$ cat src/rtl/click_pkg.sv
// Shared types and helpers for the click-selector: debounce FSM states and
// a width helper that never returns zero.
package click_pkg;

  typedef enum logic [1:0] {
    IDLE      = 2'd0,
    ARMING    = 2'd1,
    HELD      = 2'd2,
    LONG_DONE = 2'd3
  } db_state_e;

  function automatic int clog2_w(input int n);
    return (n <= 2) ? 1 : $clog2(n);
  endfunction

endpackage

$ cat src/rtl/click_debounce.sv
// One button: 2-FF synchronizer, debounce, one-cycle press pulse on a
// debounced rising edge, and one long pulse per sufficiently long hold.
module click_debounce
  import click_pkg::*;
#(
  parameter int DEBOUNCE_CYCLES = 4,
  parameter int LONG_CYCLES     = 1000
) (
  input  logic      clk,
  input  logic      i_reset,
  input  logic      btn_i,
  output logic      press_o,
  output logic      long_o,
  output db_state_e state_o
);

  localparam int DB_W   = clog2_w(DEBOUNCE_CYCLES);
  localparam int HOLD_W = clog2_w(LONG_CYCLES + 1);

  logic              sync1_q, sync2_q;
  logic [DB_W-1:0]   cnt_q, cnt_d;
  logic [HOLD_W-1:0] hold_q, hold_d;
  db_state_e         state_q, state_d;
  logic              press_q, press_d;
  logic              long_q, long_d;
  logic              db, accept;

  // Debounced level is implied by the state: high in HELD and LONG_DONE.
  assign db     = (state_q == HELD) || (state_q == LONG_DONE);
  assign accept = (sync2_q != db) && (cnt_q == DB_W'(DEBOUNCE_CYCLES - 1));

  always_ff @(posedge clk) begin
    if (i_reset) begin
      sync1_q <= 1'b0;
      sync2_q <= 1'b0;
      cnt_q   <= '0;
      hold_q  <= '0;
      state_q <= IDLE;
      press_q <= 1'b0;
      long_q  <= 1'b0;
    end else begin
      sync1_q <= btn_i;
      sync2_q <= sync1_q;
      cnt_q   <= cnt_d;
      hold_q  <= hold_d;
      state_q <= state_d;
      press_q <= press_d;
      long_q  <= long_d;
    end
  end

  always_comb begin
    state_d = state_q;
    case (state_q)
      IDLE:      if (accept) state_d = HELD;
                 else if (sync2_q) state_d = ARMING;
      ARMING:    if (accept) state_d = HELD;
                 else if (!sync2_q) state_d = IDLE;
      HELD:      if (accept) state_d = IDLE;
                 else if (hold_q == HOLD_W'(LONG_CYCLES - 1)) state_d = LONG_DONE;
      LONG_DONE: if (accept) state_d = IDLE;
      default:   state_d = IDLE;
    endcase

    cnt_d   = ((sync2_q == db) || accept) ? '0 : cnt_q + 1'b1;
    // hold_q counts debounced-high cycles, the first one included.
    hold_d  = (state_d == HELD) ? ((state_q == HELD) ? hold_q + 1'b1 : HOLD_W'(1)) : '0;
    press_d = ((state_q == IDLE) || (state_q == ARMING)) && accept;
    long_d  = (state_q == HELD) && (state_d == LONG_DONE);
  end

  always_comb begin
    press_o = press_q;
    long_o  = long_q;
    state_o = state_q;
  end

endmodule

$ cat src/rtl/click_sel_mux.sv
// Up/down button driven input selector: debounced presses step a registered
// index (wrapping or saturating), a long press returns it to HOME_SEL.
module click_sel_mux
  import click_pkg::*;
#(
  parameter int WIDTH           = 8,
  parameter int N_STATES        = 4,
  parameter int DEBOUNCE_CYCLES = 4,
  parameter int LONG_CYCLES     = 1000,
  parameter int WRAP            = 1,
  parameter int HOME_SEL        = 0
) (
  input  logic                        clk,
  input  logic                        i_reset,
  input  logic                        i_up,
  input  logic                        i_dn,
  input  logic [WIDTH-1:0]            i_x [N_STATES],
  output logic [WIDTH-1:0]            o_x,
  output logic [$clog2(N_STATES)-1:0] o_sel,
  output logic                        o_changed,
  output db_state_e                   o_up_state,
  output db_state_e                   o_dn_state
);

  localparam int SEL_W = clog2_w(N_STATES);
  localparam logic [SEL_W-1:0] LAST = SEL_W'(N_STATES - 1);
  localparam logic [SEL_W-1:0] HOME = SEL_W'(HOME_SEL);

  logic             up_press, up_long, dn_press, dn_long;
  logic [SEL_W-1:0] sel_q, sel_d, inc, dec;
  logic             changed_q, changed_d;

  click_debounce #(
    .DEBOUNCE_CYCLES(DEBOUNCE_CYCLES),
    .LONG_CYCLES    (LONG_CYCLES)
  ) u_up (
    .clk    (clk),
    .i_reset(i_reset),
    .btn_i  (i_up),
    .press_o(up_press),
    .long_o (up_long),
    .state_o(o_up_state)
  );

  click_debounce #(
    .DEBOUNCE_CYCLES(DEBOUNCE_CYCLES),
    .LONG_CYCLES    (LONG_CYCLES)
  ) u_dn (
    .clk    (clk),
    .i_reset(i_reset),
    .btn_i  (i_dn),
    .press_o(dn_press),
    .long_o (dn_long),
    .state_o(o_dn_state)
  );

  always_comb begin
    inc = (sel_q == LAST) ? ((WRAP != 0) ? '0 : sel_q) : sel_q + 1'b1;
    dec = (sel_q == '0) ? ((WRAP != 0) ? LAST : sel_q) : sel_q - 1'b1;
    // Long press wins; opposing presses in the same cycle cancel.
    if (up_long || dn_long)        sel_d = HOME;
    else if (up_press && !dn_press) sel_d = inc;
    else if (dn_press && !up_press) sel_d = dec;
    else                            sel_d = sel_q;
    changed_d = (sel_d != sel_q);
  end

  always_ff @(posedge clk) begin
    if (i_reset) begin
      sel_q     <= HOME;
      changed_q <= 1'b0;
    end else begin
      sel_q     <= sel_d;
      changed_q <= changed_d;
    end
  end

  assign o_sel     = sel_q;
  assign o_changed = changed_q;
  assign o_x       = i_x[sel_q];

endmodule

$ cat config.mk
export PLATFORM = asap7
export DESIGN_NAME = click_sel_mux
export DESIGN_NICKNAME = d
export VERILOG_FILES = /design/src/rtl/click_pkg.sv /design/src/rtl/click_debounce.sv /design/src/rtl/click_sel_mux.sv
export SDC_FILE = /design/constraint.sdc
export NUM_CORES = 1
export LEC_CHECK = 0
export ABC_AREA = 1
export ABC_CLOCK_PERIOD_IN_PS = 160
export CAP_MARGIN = 20
export CORE_MARGIN = 1
export CORE_UTILIZATION = 55
export CORNER = BC
export CTS_BUF_LIST = BUFx4_ASAP7_75t_R
export CTS_CLUSTER_SIZE = 14
export DETAILED_ROUTE_END_ITERATION = 16
export DONT_BUFFER_PORTS = 1
export HOLD_SLACK_MARGIN = 10.0
export PLACE_DENSITY = 0.76
export SLEW_MARGIN = 25
export SYNTH_ARGS = -nofsm -noshare
export SYNTH_HDL_FRONTEND = slang
export SYNTH_SLANG_ARGS = --single-unit
$ cat constraint.sdc
# times in ps, capacitances in fF
create_clock -name clk -period 160 [get_ports clk]
set_input_delay 24 -clock clk [delete_from_list [all_inputs] [get_ports clk]]
set_output_delay 24 -clock clk [all_outputs]
set_load 2 [all_outputs]
# Word level (Yosys, flattened, before mapping)
# Index checks and enable logic that the tools add are counted.
[totals]
out_inout_bits = 15
register_bits = 39
[classes]
addsub = 6
eq_ne = 20
mux = 26
n_reduce_logical = 26
n_lt_le_gt_ge = 1
n_bitwise = 5
[op_table]
columns = ["operator", "n"]
rows = [
  ["$mux W2", 19],
  ["$eq A2 B2 Y1 const B", 11],
  ["$add A10 B1 Y10 const B", 2],
  ["$eq A10 B10 Y1 const B", 2],
  ["$bmux W8 S2", 1],
  ["$mux W8", 2],
  ["$pmux W2 S4", 2],
  ["$logic_and A1 B1 Y1", 8],
  ["$reduce_or A2 Y1", 4],
  ["$logic_or A1 B1 Y1", 7],
  ["$add A2 B1 Y2 const B", 3],
  ["$logic_not A2 Y1", 3],
  ["$reduce_or A3 Y1", 2],
  ["$eq A2 B1 Y1 const B", 2],
  ["$not A1 Y1", 4],
  ["$ge A3 B3 Y1 const B", 1],
  ["$not A2 Y3", 1],
  ["$eq A1 B1 Y1", 2],
  ["$logic_not A1 Y1", 2],
  ["$mux W1", 2],
  ["$ne A1 B1 Y1", 2],
  ["$ne A2 B2 Y1", 1],
  ["$sub A2 B1 Y2 const B", 1],
]

# Depth between registers and ports, before layout
# Gate-level depths: netlist (run 1).
[depth]
depth_word = 9
mapped_depth = 7
depth_no_buf = 7

# Modules after synthesis
# A second synthesis (run 1) with hierarchy kept.
[hier_totals]
cells_unflattened = 252
area_unflattened_um2 = 33.097
[modules_own_cells]
columns = ["mod", "cells_each", "seq_area_each_um2", "area_per_inst_um2", "instances"]
rows = [
  ["click_debounce", 92, 5.249, 12.670, 2],
  ["click_sel_mux", 68, 0.875, 7.757, 1],
]

# Worst setup path after synthesis (run 1)
# No wires, ideal clock.
[synth_path]
kind = "register -> register"
start = "register u_up.hold_q[0]"
end = "register u_up.hold_q[9]"
n_path_buf = 0
required_ps = 144.6
t_arrival_ps = 155.8
setup_slack_ps = -11.2
path_stages_with_launch = 7
cell_sequence = "DFFHQNx1 > NOR2x1 > NAND3x1 > NOR3x1 > NAND3x1 > XOR2x2 > NOR2x2"
[synth_between]
elab_chain_cells = 7
word_cells_on_any_way = 8
[synth_lines]
columns = ["element", "line_no", "text"]
rows = [
  ["start: declaration", "click_debounce.sv:22", "logic [HOLD_W-1:0] hold_q, hold_d;"],
  ["start signal: assignment", "click_debounce.sv:45", "hold_q <= hold_d;"],
  ["$eq A10 B10 Y1", "click_debounce.sv:60", "else if (hold_q == HOLD_W'(LONG_CYCLES - 1)) state_d = LONG_DONE;"],
  ["$mux W2", "click_debounce.sv:60", ""],
  ["$mux W2", "click_debounce.sv:59", "HELD: if (accept) state_d = IDLE;"],
  ["$pmux W2 S4", "click_debounce.sv:54", "case (state_q)"],
  ["$eq A2 B2 Y1", "click_debounce.sv:67", "hold_d = (state_d == HELD) ? ((state_q == HELD) ? hold_q + 1'b1 : HOLD_W'(1)) : '0;"],
  ["$not A1 Y1 (no line)", "n/a", ""],
  ["$reduce_or A3 Y1 (no line)", "n/a", ""],
]
# Several ways; a longest one is shown, not always the timed one.
# A chain may end at the register's enable or synchronous reset.

# Final worst setup path (run 1)
[layout_path]
start = "register sel_q[0], in the netlist o_sel[0]"
end = "output o_x[5]"
[layout_between]
elab_chain_cells = 4
[layout_lines]
columns = ["element", "line_no", "text"]
rows = [
  ["start: declaration", "click_sel_mux.sv:30", "logic [SEL_W-1:0] sel_q, sel_d, inc, dec;"],
  ["start signal: assignment", "click_sel_mux.sv:73", "sel_q <= sel_d;"],
  ["$not A2 Y3 (not written as such)", "click_sel_mux.sv:80", "assign o_x = i_x[sel_q];"],
  ["$bmux W8 S2", "click_sel_mux.sv:80", ""],
  ["$mux W8 (not written as such) (2 in a row)", "click_sel_mux.sv:80", ""],
  ["end: declaration", "click_sel_mux.sv:18", "output logic [WIDTH-1:0] o_x,"],
]
# Every way passes these cells. The select of a mux whose other input is x is not followed.

==> results of run 1 <==
## stage by stage
step,TNS [ps],setup slack (ps)
6_report,-222.1,-24.85
2_1_floorplan,-26.90,-11.21
3_3_place_gp,-0.8011,-0.8011
3_5_place_dp,-17.88,-2.993
4_1_cts,-187.8,-24.30
5_1_grt,-308.9,-29.56
## cells in the final DEF (no fill, tap or decap), types with 7 or more instances in the layout
| cell | count |
|---|---|
| DFFHQNx1 | 38 |
| NOR2x1 | 34 |
| AO21x1 | 29 |
| BUFx3 | 29 |
| INVx1 | 24 |
| AND2x2 | 14 |
| NAND2x1 | 13 |
| AOI21x1 | 10 |
| BUFx2 | 10 |
| XOR2x2 | 9 |
| NAND3x1 | 8 |
| OA21x2 | 7 |
| XNOR2x2 | 7 |
## state kept, by name (all words and copies together) (netlist names), 2 cells and up
register	cells
u_dn.hold_q	10
u_up.hold_q	10
o_sel	2
u_dn.cnt_q	2
u_dn.state_o	2
u_up.cnt_q	2
u_up.state_o	2
## kinds of logic after synthesis
group | Yosys count | share of synthesized area (%)
buffers and inverters | 39 | 6.838
and+or+nand+nor | 91 | 30.55
DFF | 39 | 37.83
xor gates and xnor gates | 16 | 8.535
AOI/OAI and AO/OA | 50 | 16.25
## per-layer routing
metal  vias to the layer above  wire length [µm]
M7                           -                 0
M6                           0                 0
M5                           0                21
M4                          21                53
M3                         102               236
M2                        1042               193
M1                         848                 -
## power groups by stage
stage | clock (mW) | sequential [mW] | combinational [mW]
after global routing | 0.234 | 0.370 | 0.0379
after global placement | 0 | 0.384 | 0.0289
after floorplan | 0 | 0.384 | 0.0245
after CTS | 0.224 | 0.370 | 0.0355
final | 0.223 | 0.370 | 0.0363
after detailed placement | 0 | 0.384 | 0.0291
## worst max path at each step
| stage | from | endpoint | slack, ps |
|---|---|---|---|
| after floorplan | u_up.hold_q[0]$_SDFF_PP0_ | u_up.hold_q[9]$_SDFF_PP0_ | -11 |
| after global routing | o_sel[0]$_SDFF_PP0_ | o_x[0] | -30 |
| after global placement | u_up.cnt_q[0]$_SDFF_PP0_ | u_up.hold_q[9]$_SDFF_PP0_ | -0.8 |
| after CTS | o_sel[1]$_SDFF_PP0_ | o_x[1] | -24 |
| after detailed placement | u_up.cnt_q[0]$_SDFF_PP0_ | u_up.hold_q[9]$_SDFF_PP0_ | -3 |
| final | o_sel[0]$_SDFF_PP0_ | o_x[5] | -25 |
## tightest hold or removal path: cells and delay by family
kind / cells / cell delay (ps)
simple gates: 1 / 7
buf+inv: 3 / 37
## cell type report
class / instances / area, µm² / area share, %
inverter: 32 / 1.560 / 4.246
timing repair buffer: 46 / 4.257 / 11.59
tap: 54 / 1.575 / 4.286
multi-input combinational: 159 / 17.20 / 46.83
sequential: 39 / 11.39 / 30.99
clock buffer: 6 / 0.6124 / 1.667
clock inverter: 2 / 0.1458 / 0.3968
## timing repair
action | in CTS | in global routing
cloned | 1 | 3
hold buffers | 10 | 0
setup buffers | 2 | 3
endpoints found under the hold margin | 10 | 0
endpoints found under the setup margin | 9 | 24
gates resized for setup | 10 | 9
pin swaps | 8 | 14
==> flow_metrics.tcl, run 1 <==
set metrics [dict create \
    rsz0062_at_grt "yes" \
    p_clk_share_pct 35.4 \
    grt_pass1_wl_um 805 \
    final_cells 338 \
    hold_class "input pin to register" \
    synth_cell_types 27 \
    arrival_ps 161 \
    vias 2013 \
    setup_slack_ps -24.85 \
    seq_area_frac_synth_pct 37.83 \
    min_period_over_period_pct 115.5 \
    path_max_fanout 16 \
    clock_skew_ps 2.239 \
    slowest_delay_ps 43 \
    htree_levels 2 \
    cts_tree "done" \
    pwr_density_cell_mw_per_mm2 17130 \
    grtUsagem3_pct 13.62 \
    postPlaceCellArea_um2 33.77 \
    fmax_mhz 5410 \
    outcome "finished, violations left" \
    leakage_nw 25.41 \
    pwr-share-seq_pct 58.8 \
    clk_latency_ps 42 \
    cts_root_buf "BUFx4" \
    yosys_warnings 1 \
    syn_avg_cell_area_um2 0.1279 \
    r2r_start "u_up.cnt_q[0]$_SDFF_PP0_" \
    clockBufferDepth 2 \
    drive_above_1_share_pct 39.08 \
    num_antenna_cells 0 \
    grt_max_degree 17 \
    syn-num-nets 271 \
    fill_cells 270 \
    p_total_mw 0.6294 \
    worst_pin_slew_ps 50.66 \
    dieHeight_um 9.393 \
    swShare_pct 23.07 \
    synth_commonest_cells "DFFHQNx1, NOR2x1, AO21x1, INVx1, AND2x2" \
    use_m4_pct 2.795 \
    cts_sinks 39 \
    finalHoldViolCount 0 \
    final_core_util_pct 68.63 \
    hpwl_um 369.4 \
    ios 51 \
    r2r_slack_ps -8 \
    die_x_um 9.393 \
    ir_worst_vdd_mv 6.648 \
    slowest_stage "DFFHQNx1" \
    ys_ff_latch 39 \
    required_ps 136 \
    portBuffers 0 \
    endpoint_kind "output pin" \
    synth_most_common_cell "DFFHQNx1" \
    ant_nets 0 \
    drv_slew 0 \
    grt_overflow_total 0 \
    netlist_area_um2 30.06 \
    clkTransAtPathRegs_ps 18 \
    holdCritStartpoint "i_reset" \
    synth_area_leaders "DFFHQNx1, NOR2x1, AO21x1" \
    rows 27 \
    intPower_mw 0.4842 \
    synthFlopType "DFFHQNx1" \
    cp_common_cell "AO21x1" \
    coreArea_um2 53.54 \
    design_area_um2 36.74 \
    finalWirelength_um 504 \
    dieArea_um2 88.23 \
    crit_family "flip-flops" \
    fin_crit_ps 184.9 \
    cp-start-kind "register" \
    worst_hold_slack_ps 12.98 \
    p_comb_share_pct 5.8 \
    violations "setup timing" \
    m2_usage_pct 15.26 \
    track_usage_pct 7.133 \
    first_pass_iters 2 \
    numCtsBuffers 5 \
    r2r_end "u_up.hold_q[0]$_SDFF_PP0_" \
    route.detailed.drc 0 \
    wl_per_cell_um 1.491 \
    dp_cells 311 \
    drt-vias-per-instance 5.956 \
    p_sw_mw 0.1452 \
    crit_cells 4 \
    grt_busiest_layer "M2" \
    routabilityCongestion 0.5139 \
    min_to "u_up.sync2_q$_SDFF_PP0_" \
    netlist_instances 235 \
    worstPathCellList "BUFx6f, AO21x1, AO21x1, AND2x2" \
    synth_top_area_share_pct 37.83 \
    drt_iter0_markers 21 \
    start_util_pct 56.15 \
    hold_depth 4 \
    critPathBufInv 1 \
    yosys.area.top_type "DFFHQNx1" \
    rr_worst_depth 7 \
    syn2layout_area_growth_pct 22.21 \
    critPathKind "register to output pin" \
    timing.slew.headroom_pct 84.17 \
    async_flop_share_pct 0 \
    nNetsFinal 319 \
    drv_cap 0 \
    finalSetupViolCount 15 \
    grt_pass1_vias 1886 \
]
No activity file was read; power rests on OpenSTA's default activity.
==> run 2, diff against run 1 <==
--- a/config.mk
+++ b/config.mk
@@ -5,7 +5,7 @@
 export SDC_FILE = /design/constraint.sdc
 export NUM_CORES = 1
 export LEC_CHECK = 0
-export ABC_AREA = 1
+export ABC_AREA = 0
 export ABC_CLOCK_PERIOD_IN_PS = 160
 export CAP_MARGIN = 20
 export CORE_MARGIN = 1
==> run 2 against run 1 <==
The flow still finishes with violations (setup timing). Worst hold slack lost 1.6 ps. Design area decreased by 7.2%. Die area decreased by 6.6%. Synthesized area fell by 8.3%. Critical endpoint is now o_x[3].
==> flow_metrics.tcl, run 2 <==
set metrics [dict create \
    syn-num-nets 247 \
    min_period_over_period_pct 121.2 \
    pwr_density_cell_mw_per_mm2 18510 \
    ir_worst_vdd_mv 4.765 \
    design_area_um2 34.09 \
    outcome "finished, violations left" \
    synth_cell_types 25 \
    drive_above_1_share_pct 48.13 \
    grt_overflow_total 0 \
    layout_commonest_cell "BUFx3" \
    violations "setup timing" \
    fill_cells 247 \
    finalHoldViolCount 0 \
    hpwl_um 404.6 \
    start_util_pct 58.19 \
    cp-start-kind "register" \
    finalWirelength_um 545 \
    routabilityCongestion 0.5643 \
    cts_root_buf "BUFx4" \
    vias 2111 \
    final_core_util_pct 71.94 \
    clockBufferDepth 2 \
    rows 25 \
    endpoint_kind "output pin" \
    drt_iter0_markers 24 \
    track_usage_pct 8.096 \
    drt-vias-per-instance 6.638 \
    tns_ps -278.6 \
    syn2layout_area_growth_pct 23.64 \
    yosys.area.top_type "DFFHQNx1" \
    synth_area_leaders "DFFHQNx1, AND2x2, AND3x1" \
    drv_cap 0 \
    netlist_instances 211 \
    critPathKind "register to output pin" \
    drv_slew 0 \
    cts_tree "done" \
    arrival_ps 170 \
    async_flop_share_pct 0 \
    hold_class "input pin to register" \
    ios 51 \
    grt_pass1_wl_um 832 \
    die_x_um 9.080 \
    fin_crit_ps 193.9 \
    dieArea_um2 82.45 \
    ys_ff_latch 39 \
    finalSetupViolCount 11 \
    postPlaceCellArea_um2 31.57 \
    portBuffers 0 \
    htree_levels 2 \
    yosys_warnings 1 \
    numCtsBuffers 5 \
    synth_most_common_cell "DFFHQNx1" \
    first_pass_iters 2 \
    grt_max_degree 14 \
    required_ps 136 \
    final_cell_mix "BUFx3, DFFHQNx1, AND2x2" \
    synth_commonest_cells "DFFHQNx1, AND2x2, AND3x1" \
    leakage_nw 25.30 \
    nNetsFinal 303 \
    setup_slack_ps -33.92 \
    cts_sinks 39 \
    clock_skew_ps 2.772 \
    netlist_area_um2 27.57 \
    worst_pin_slew_ps 72.46 \
    seq_area_frac_synth_pct 41.25 \
    route.detailed.drc 0 \
    clk_latency_ps 42 \
    path_max_fanout 9 \
    largestRegisters "u_dn.hold_q (10), u_up.hold_q (10)" \
    dieHeight_um 9.080 \
    timing.slew.headroom_pct 77.36 \
    clkTransAtPathRegs_ps 19 \
    fmax_mhz 5157 \
    rsz0062_at_grt "yes" \
    synthFlopType "DFFHQNx1" \
    wl_per_cell_um 1.714 \
    syn_avg_cell_area_um2 0.1307 \
    ant_nets 0 \
    synth_top_area_share_pct 41.25 \
    coreArea_um2 47.39 \
    grt_pass1_vias 2049 \
    num_antenna_cells 0 \
]
run 2: changes by cell type in the layout (fill, tap and decap cells not counted), sizes merged, moves of 10 or more:
| cell | delta |
|---|---|
| AND2 | +10 |
| AND3 | +13 |
| AO21 | -11 |
| INV | -17 |
| NAND3 | -11 |
| NOR2 | -30 |
| OR2 | +10 |
| OR3 | +12 |
run 2: logic make-up after synthesis:
| logic type | after synthesis | synth area share (%) |
|---|---|---|
| AND/OR/NAND/NOR | 96 | 31.52 |
| flip-flops | 39 | 41.25 |
| buffers and inverters | 22 | 4.442 |
| XOR/XNOR | 11 | 6.399 |
| AO/OA/AOI/OAI | 43 | 16.39 |
run 2: path summary, 6_finish.rpt:
check	from	endpoint	slack, ps	cells after the start
hold / removal	i_reset	u_up.state_o[0]$_SDFF_PP0_	11	3
setup / recovery	o_sel[0]$_SDFF_PP0_	o_x[3]	-34	5
setup reg to reg	u_up.hold_q[1]$_SDFF_PP0_	u_up.hold_q[6]$_SDFF_PP0_	-0.6	5
hold reg to reg	u_up.sync1_q$_SDFF_PP0_	u_up.sync2_q$_SDFF_PP0_	34	1
run 2: power by group:
group | total (mW) | internal (mW) | leakage [nW] | switching (mW)
logic | 0.0437 | 0.0262 | 18.3 | 0.0175
clock network | 0.217 | 0.0849 | 0.544 | 0.132
registers | 0.370 | 0.368 | 6.42 | 0.00245
total | 0.631 | 0.479 | 25.3 | 0.152
run 2: stage by stage:
step / hold WS (ps) / worst slack (ps) / instances / total power [mW]
detailed placement: 19.67 / -3.083 / 289 / 0.4206
global route: 11.19 / -39.55 / 318 / 0.6435
floorplan: 21.61 / -12.33 / 211 / 0.4185
global placement: 19.53 / -0.3721 / 289 / 0.4198
CTS: 10.53 / -34.22 / 309 / 0.6310
finish: 11.40 / -33.92 / 318 / 0.6309
run 2: critical path, cell delays in order, from the launching register on:
cell      delay (ps)
DFFHQNx1          47
INVx1             16
BUFx6f            19
AO21x1            16
OR2x2             16
OA21x2            14
run 2: final cells by class:
class | instances | area, µm² | area share, %
multi-input combinational | 152 | 15.19 | 44.57
sequential | 39 | 11.37 | 33.36
clock buffer | 5 | 0.5103 | 1.497
tap | 50 | 1.458 | 4.277
timing repair buffer | 55 | 4.709 | 13.82
clock inverter | 3 | 0.2333 | 0.6843
inverter | 14 | 0.6124 | 1.796
run 2: layer usage:
metal	global-route usage [%]	up-vias	share of wire (%)	wire length, µm
M1	-	838	-	-
M2	14.99	1083	32	173
M3	17.08	146	51	279
M4	3.257	44	11	60
M5	4.058	0	5.9	32
M6	0	0	0	0
M7	0	-	0	0
run 2: what timing repair did:
| item | CTS | global route |
|---|---|---|
| cloned | 2 | 2 |
| gates resized for setup | 2 | 1 |
| pin swaps | 3 | 8 |
| hold endpoints to repair | 26 | 0 |
| endpoints found under the setup margin | 11 | 20 |
| hold buffers | 9 | 0 |
| setup buffers | 1 | 7 |
==> run 3, diff against run 2 <==
--- a/config.mk
+++ b/config.mk
@@ -8,7 +8,7 @@
 export ABC_AREA = 0
 export ABC_CLOCK_PERIOD_IN_PS = 160
 export CAP_MARGIN = 20
-export CORE_MARGIN = 1
+export CORE_MARGIN = 1.2
 export CORE_UTILIZATION = 55
 export CORNER = BC
 export CTS_BUF_LIST = BUFx4_ASAP7_75t_R
==> run 3 against run 2 <==
The flow still finishes with violations (setup timing). Critical path depth unchanged. Register-to-register slack is essentially flat. Via count down 6.9%. Die area up 9.0%. Flip-flop and latch count unchanged. Non-clock buffer count down 5. Critical endpoint unchanged. Largest cell class unchanged. Highest routed layer unchanged.
==> flow_metrics.tcl, run 3 (synthesis gave the netlist of run 2 again) <==
set metrics [dict create \
    slowest_delay_ps 45 \
    wl_m3_um 256 \
    dieArea_um2 89.87 \
    m4WireLength_um 42 \
    fmax_mhz 5138 \
    clock_skew_ps 2.691 \
    grt_pass1_vias 2027 \
    ant_nets 0 \
    timing.slew.headroom_pct 76.73 \
    die_x_um 9.480 \
    critPathKind "register to output pin" \
    coreArea_um2 47.39 \
    finalWirelength_um 517 \
    routabilityCongestion 0.5543 \
    grt_max_degree 17 \
    swShare_pct 21.70 \
    route.detailed.drc 0 \
    required_ps 136 \
    p_clk_share_pct 33.6 \
    critPathBufInv 1 \
    nNetsFinal 296 \
    grt_pass1_wl_um 810 \
    numCtsBuffers 5 \
    ir_worst_vdd_mv 5.536 \
    hold_class "input pin to register" \
    first_pass_iters 4 \
    cts_root_buf "BUFx4" \
    setup_slack_ps -34.63 \
    worstPathCellList "BUFx6f, AND2x2, AO21x1, OR2x2, OA21x2" \
    arrival_ps 171 \
    finalSetupViolCount 9 \
    final_core_util_pct 70.74 \
    p_sw_mw 0.1349 \
    syn2layout_area_growth_pct 21.57 \
    place_ws_ps -1.740 \
    cts_sinks 39 \
    path_max_fanout 16 \
    track_usage_pct 7.005 \
    clkTransAtPathRegs_ps 17 \
    drt-vias-per-instance 6.342 \
    hpwl_um 409.8 \
    drt_iter0_markers 30 \
    cp-start-kind "register" \
    drv_cap 0 \
    min_period_over_period_pct 121.6 \
    wl_per_cell_um 1.668 \
    leakage_nw 24.79 \
    drive_above_1_share_pct 46.92 \
    fin_crit_ps 194.6 \
    finalHoldViolCount 0 \
    fill_cells 215 \
    rsz0062_at_grt "yes" \
    dieHeight_um 9.480 \
    clk_latency_ps 41 \
    pwr_density_cell_mw_per_mm2 18550 \
    rows 25 \
    postPlaceCellArea_um2 31.68 \
    vias 1966 \
    pwr-share-seq_pct 59.7 \
    outcome "finished, violations left" \
    worst_pin_slew_ps 74.47 \
    wl_m2_um 179 \
    design_area_um2 33.52 \
    violations "setup timing" \
    drv_slew 0 \
    intPower_mw 0.4869 \
    slowest_stage "DFFHQNx1" \
    p_comb_share_pct 6.7 \
    endpoint_kind "output pin" \
    start_util_pct 58.19 \
    crit_family "flip-flops" \
    cts_tree "done" \
    worst_hold_slack_ps 12.04 \
    htree_levels 2 \
    num_antenna_cells 0 \
    clockBufferDepth 2 \
    portBuffers 0 \
    layout_commonest_cell "DFFHQNx1" \
    final_cell_mix "DFFHQNx1, BUFx3, AND2x2" \
    ios 51 \
    largestRegisters "u_dn.hold_q (10), u_up.hold_q (10)" \
    grt_overflow_total 0 \
]
run 3: cell types whose count changed in the layout (fill, tap and decap cells not counted), moves of 2 or more:
cell	change
AND4x1	-2
BUFx2	-2
BUFx3	-5
INVx4	-2
BUFx6f	+2
run 3: power groups by stage:
stage	logic, mW	registers (mW)	clock network (mW)
6_report	0.0417	0.371	0.209
5_1_grt	0.0433	0.371	0.220
4_1_cts	0.0417	0.371	0.211
3_5_place_dp	0.0352	0.385	0
3_3_place_gp	0.0347	0.385	0
2_1_floorplan	0.0337	0.385	0
run 3: area by class of cell:
| type | instances | area (µm²) | area share [%] |
|---|---|---|---|
| tap | 50 | 1.458 | 4.350 |
| inverter | 14 | 0.6124 | 1.827 |
| clock inverter | 1 | 0.07290 | 0.2175 |
| clock buffer | 6 | 0.6124 | 1.827 |
| sequential | 39 | 11.37 | 33.93 |
| multi-input combinational | 150 | 14.97 | 44.67 |
| timing repair buffer | 50 | 4.418 | 13.18 |
run 3: routing by layer:
layer	vias to the layer above	part of all wire [%]	track usage (%)
M5	0	7.7	3.751
M6	0	0	0
M1	817	-	-
M3	98	50	14.65
M4	42	8.1	2.922
M2	1009	35	12.86
M7	-	0	0
run 3: what timing repair did:
| item | 4_1_cts | 5_1_grt |
|---|---|---|
| hold endpoints to repair | 26 | 0 |
| gates cloned | 1 | 0 |
| hold buffers | 8 | 0 |
| setup buffers | 1 | 4 |
| gates resized for setup | 2 | 0 |
| setup endpoints to repair | 9 | 19 |
| pin swaps | 0 | 7 |
run 3: path summary, 6_finish.rpt:
path                        startpoint                          to  slack (ps)  depth (start not counted)
max reg2reg  u_dn.hold_q[0]$_SDFF_PP0_  u_dn.state_o[0]$_SDFF_PP0_         0.5                          5
min reg2reg    u_dn.sync1_q$_SDFF_PP0_     u_dn.sync2_q$_SDFF_PP0_          34                          1
max                o_sel[0]$_SDFF_PP0_                      o_x[3]         -35                          5
min                            i_reset  u_dn.state_o[0]$_SDFF_PP0_          12                          3
run 3: metrics by stage:
stage / power (mW) / instances / setup TNS (ps)
global route: 0.6344 / 310 / -332.3
floorplan: 0.4185 / 211 / -27.44
CTS: 0.6241 / 306 / -283.0
finish: 0.6219 / 310 / -279.5
global placement: 0.4193 / 289 / 0
detailed placement: 0.4199 / 289 / -4.096
run 3: worst register-to-register path, stage by stage, from the launching register on:
cell	delay (ps)
DFFHQNx1	42
BUFx3	17
OR3x1	22
OR4x1	28
AO221x1	30
AOI21x1	10
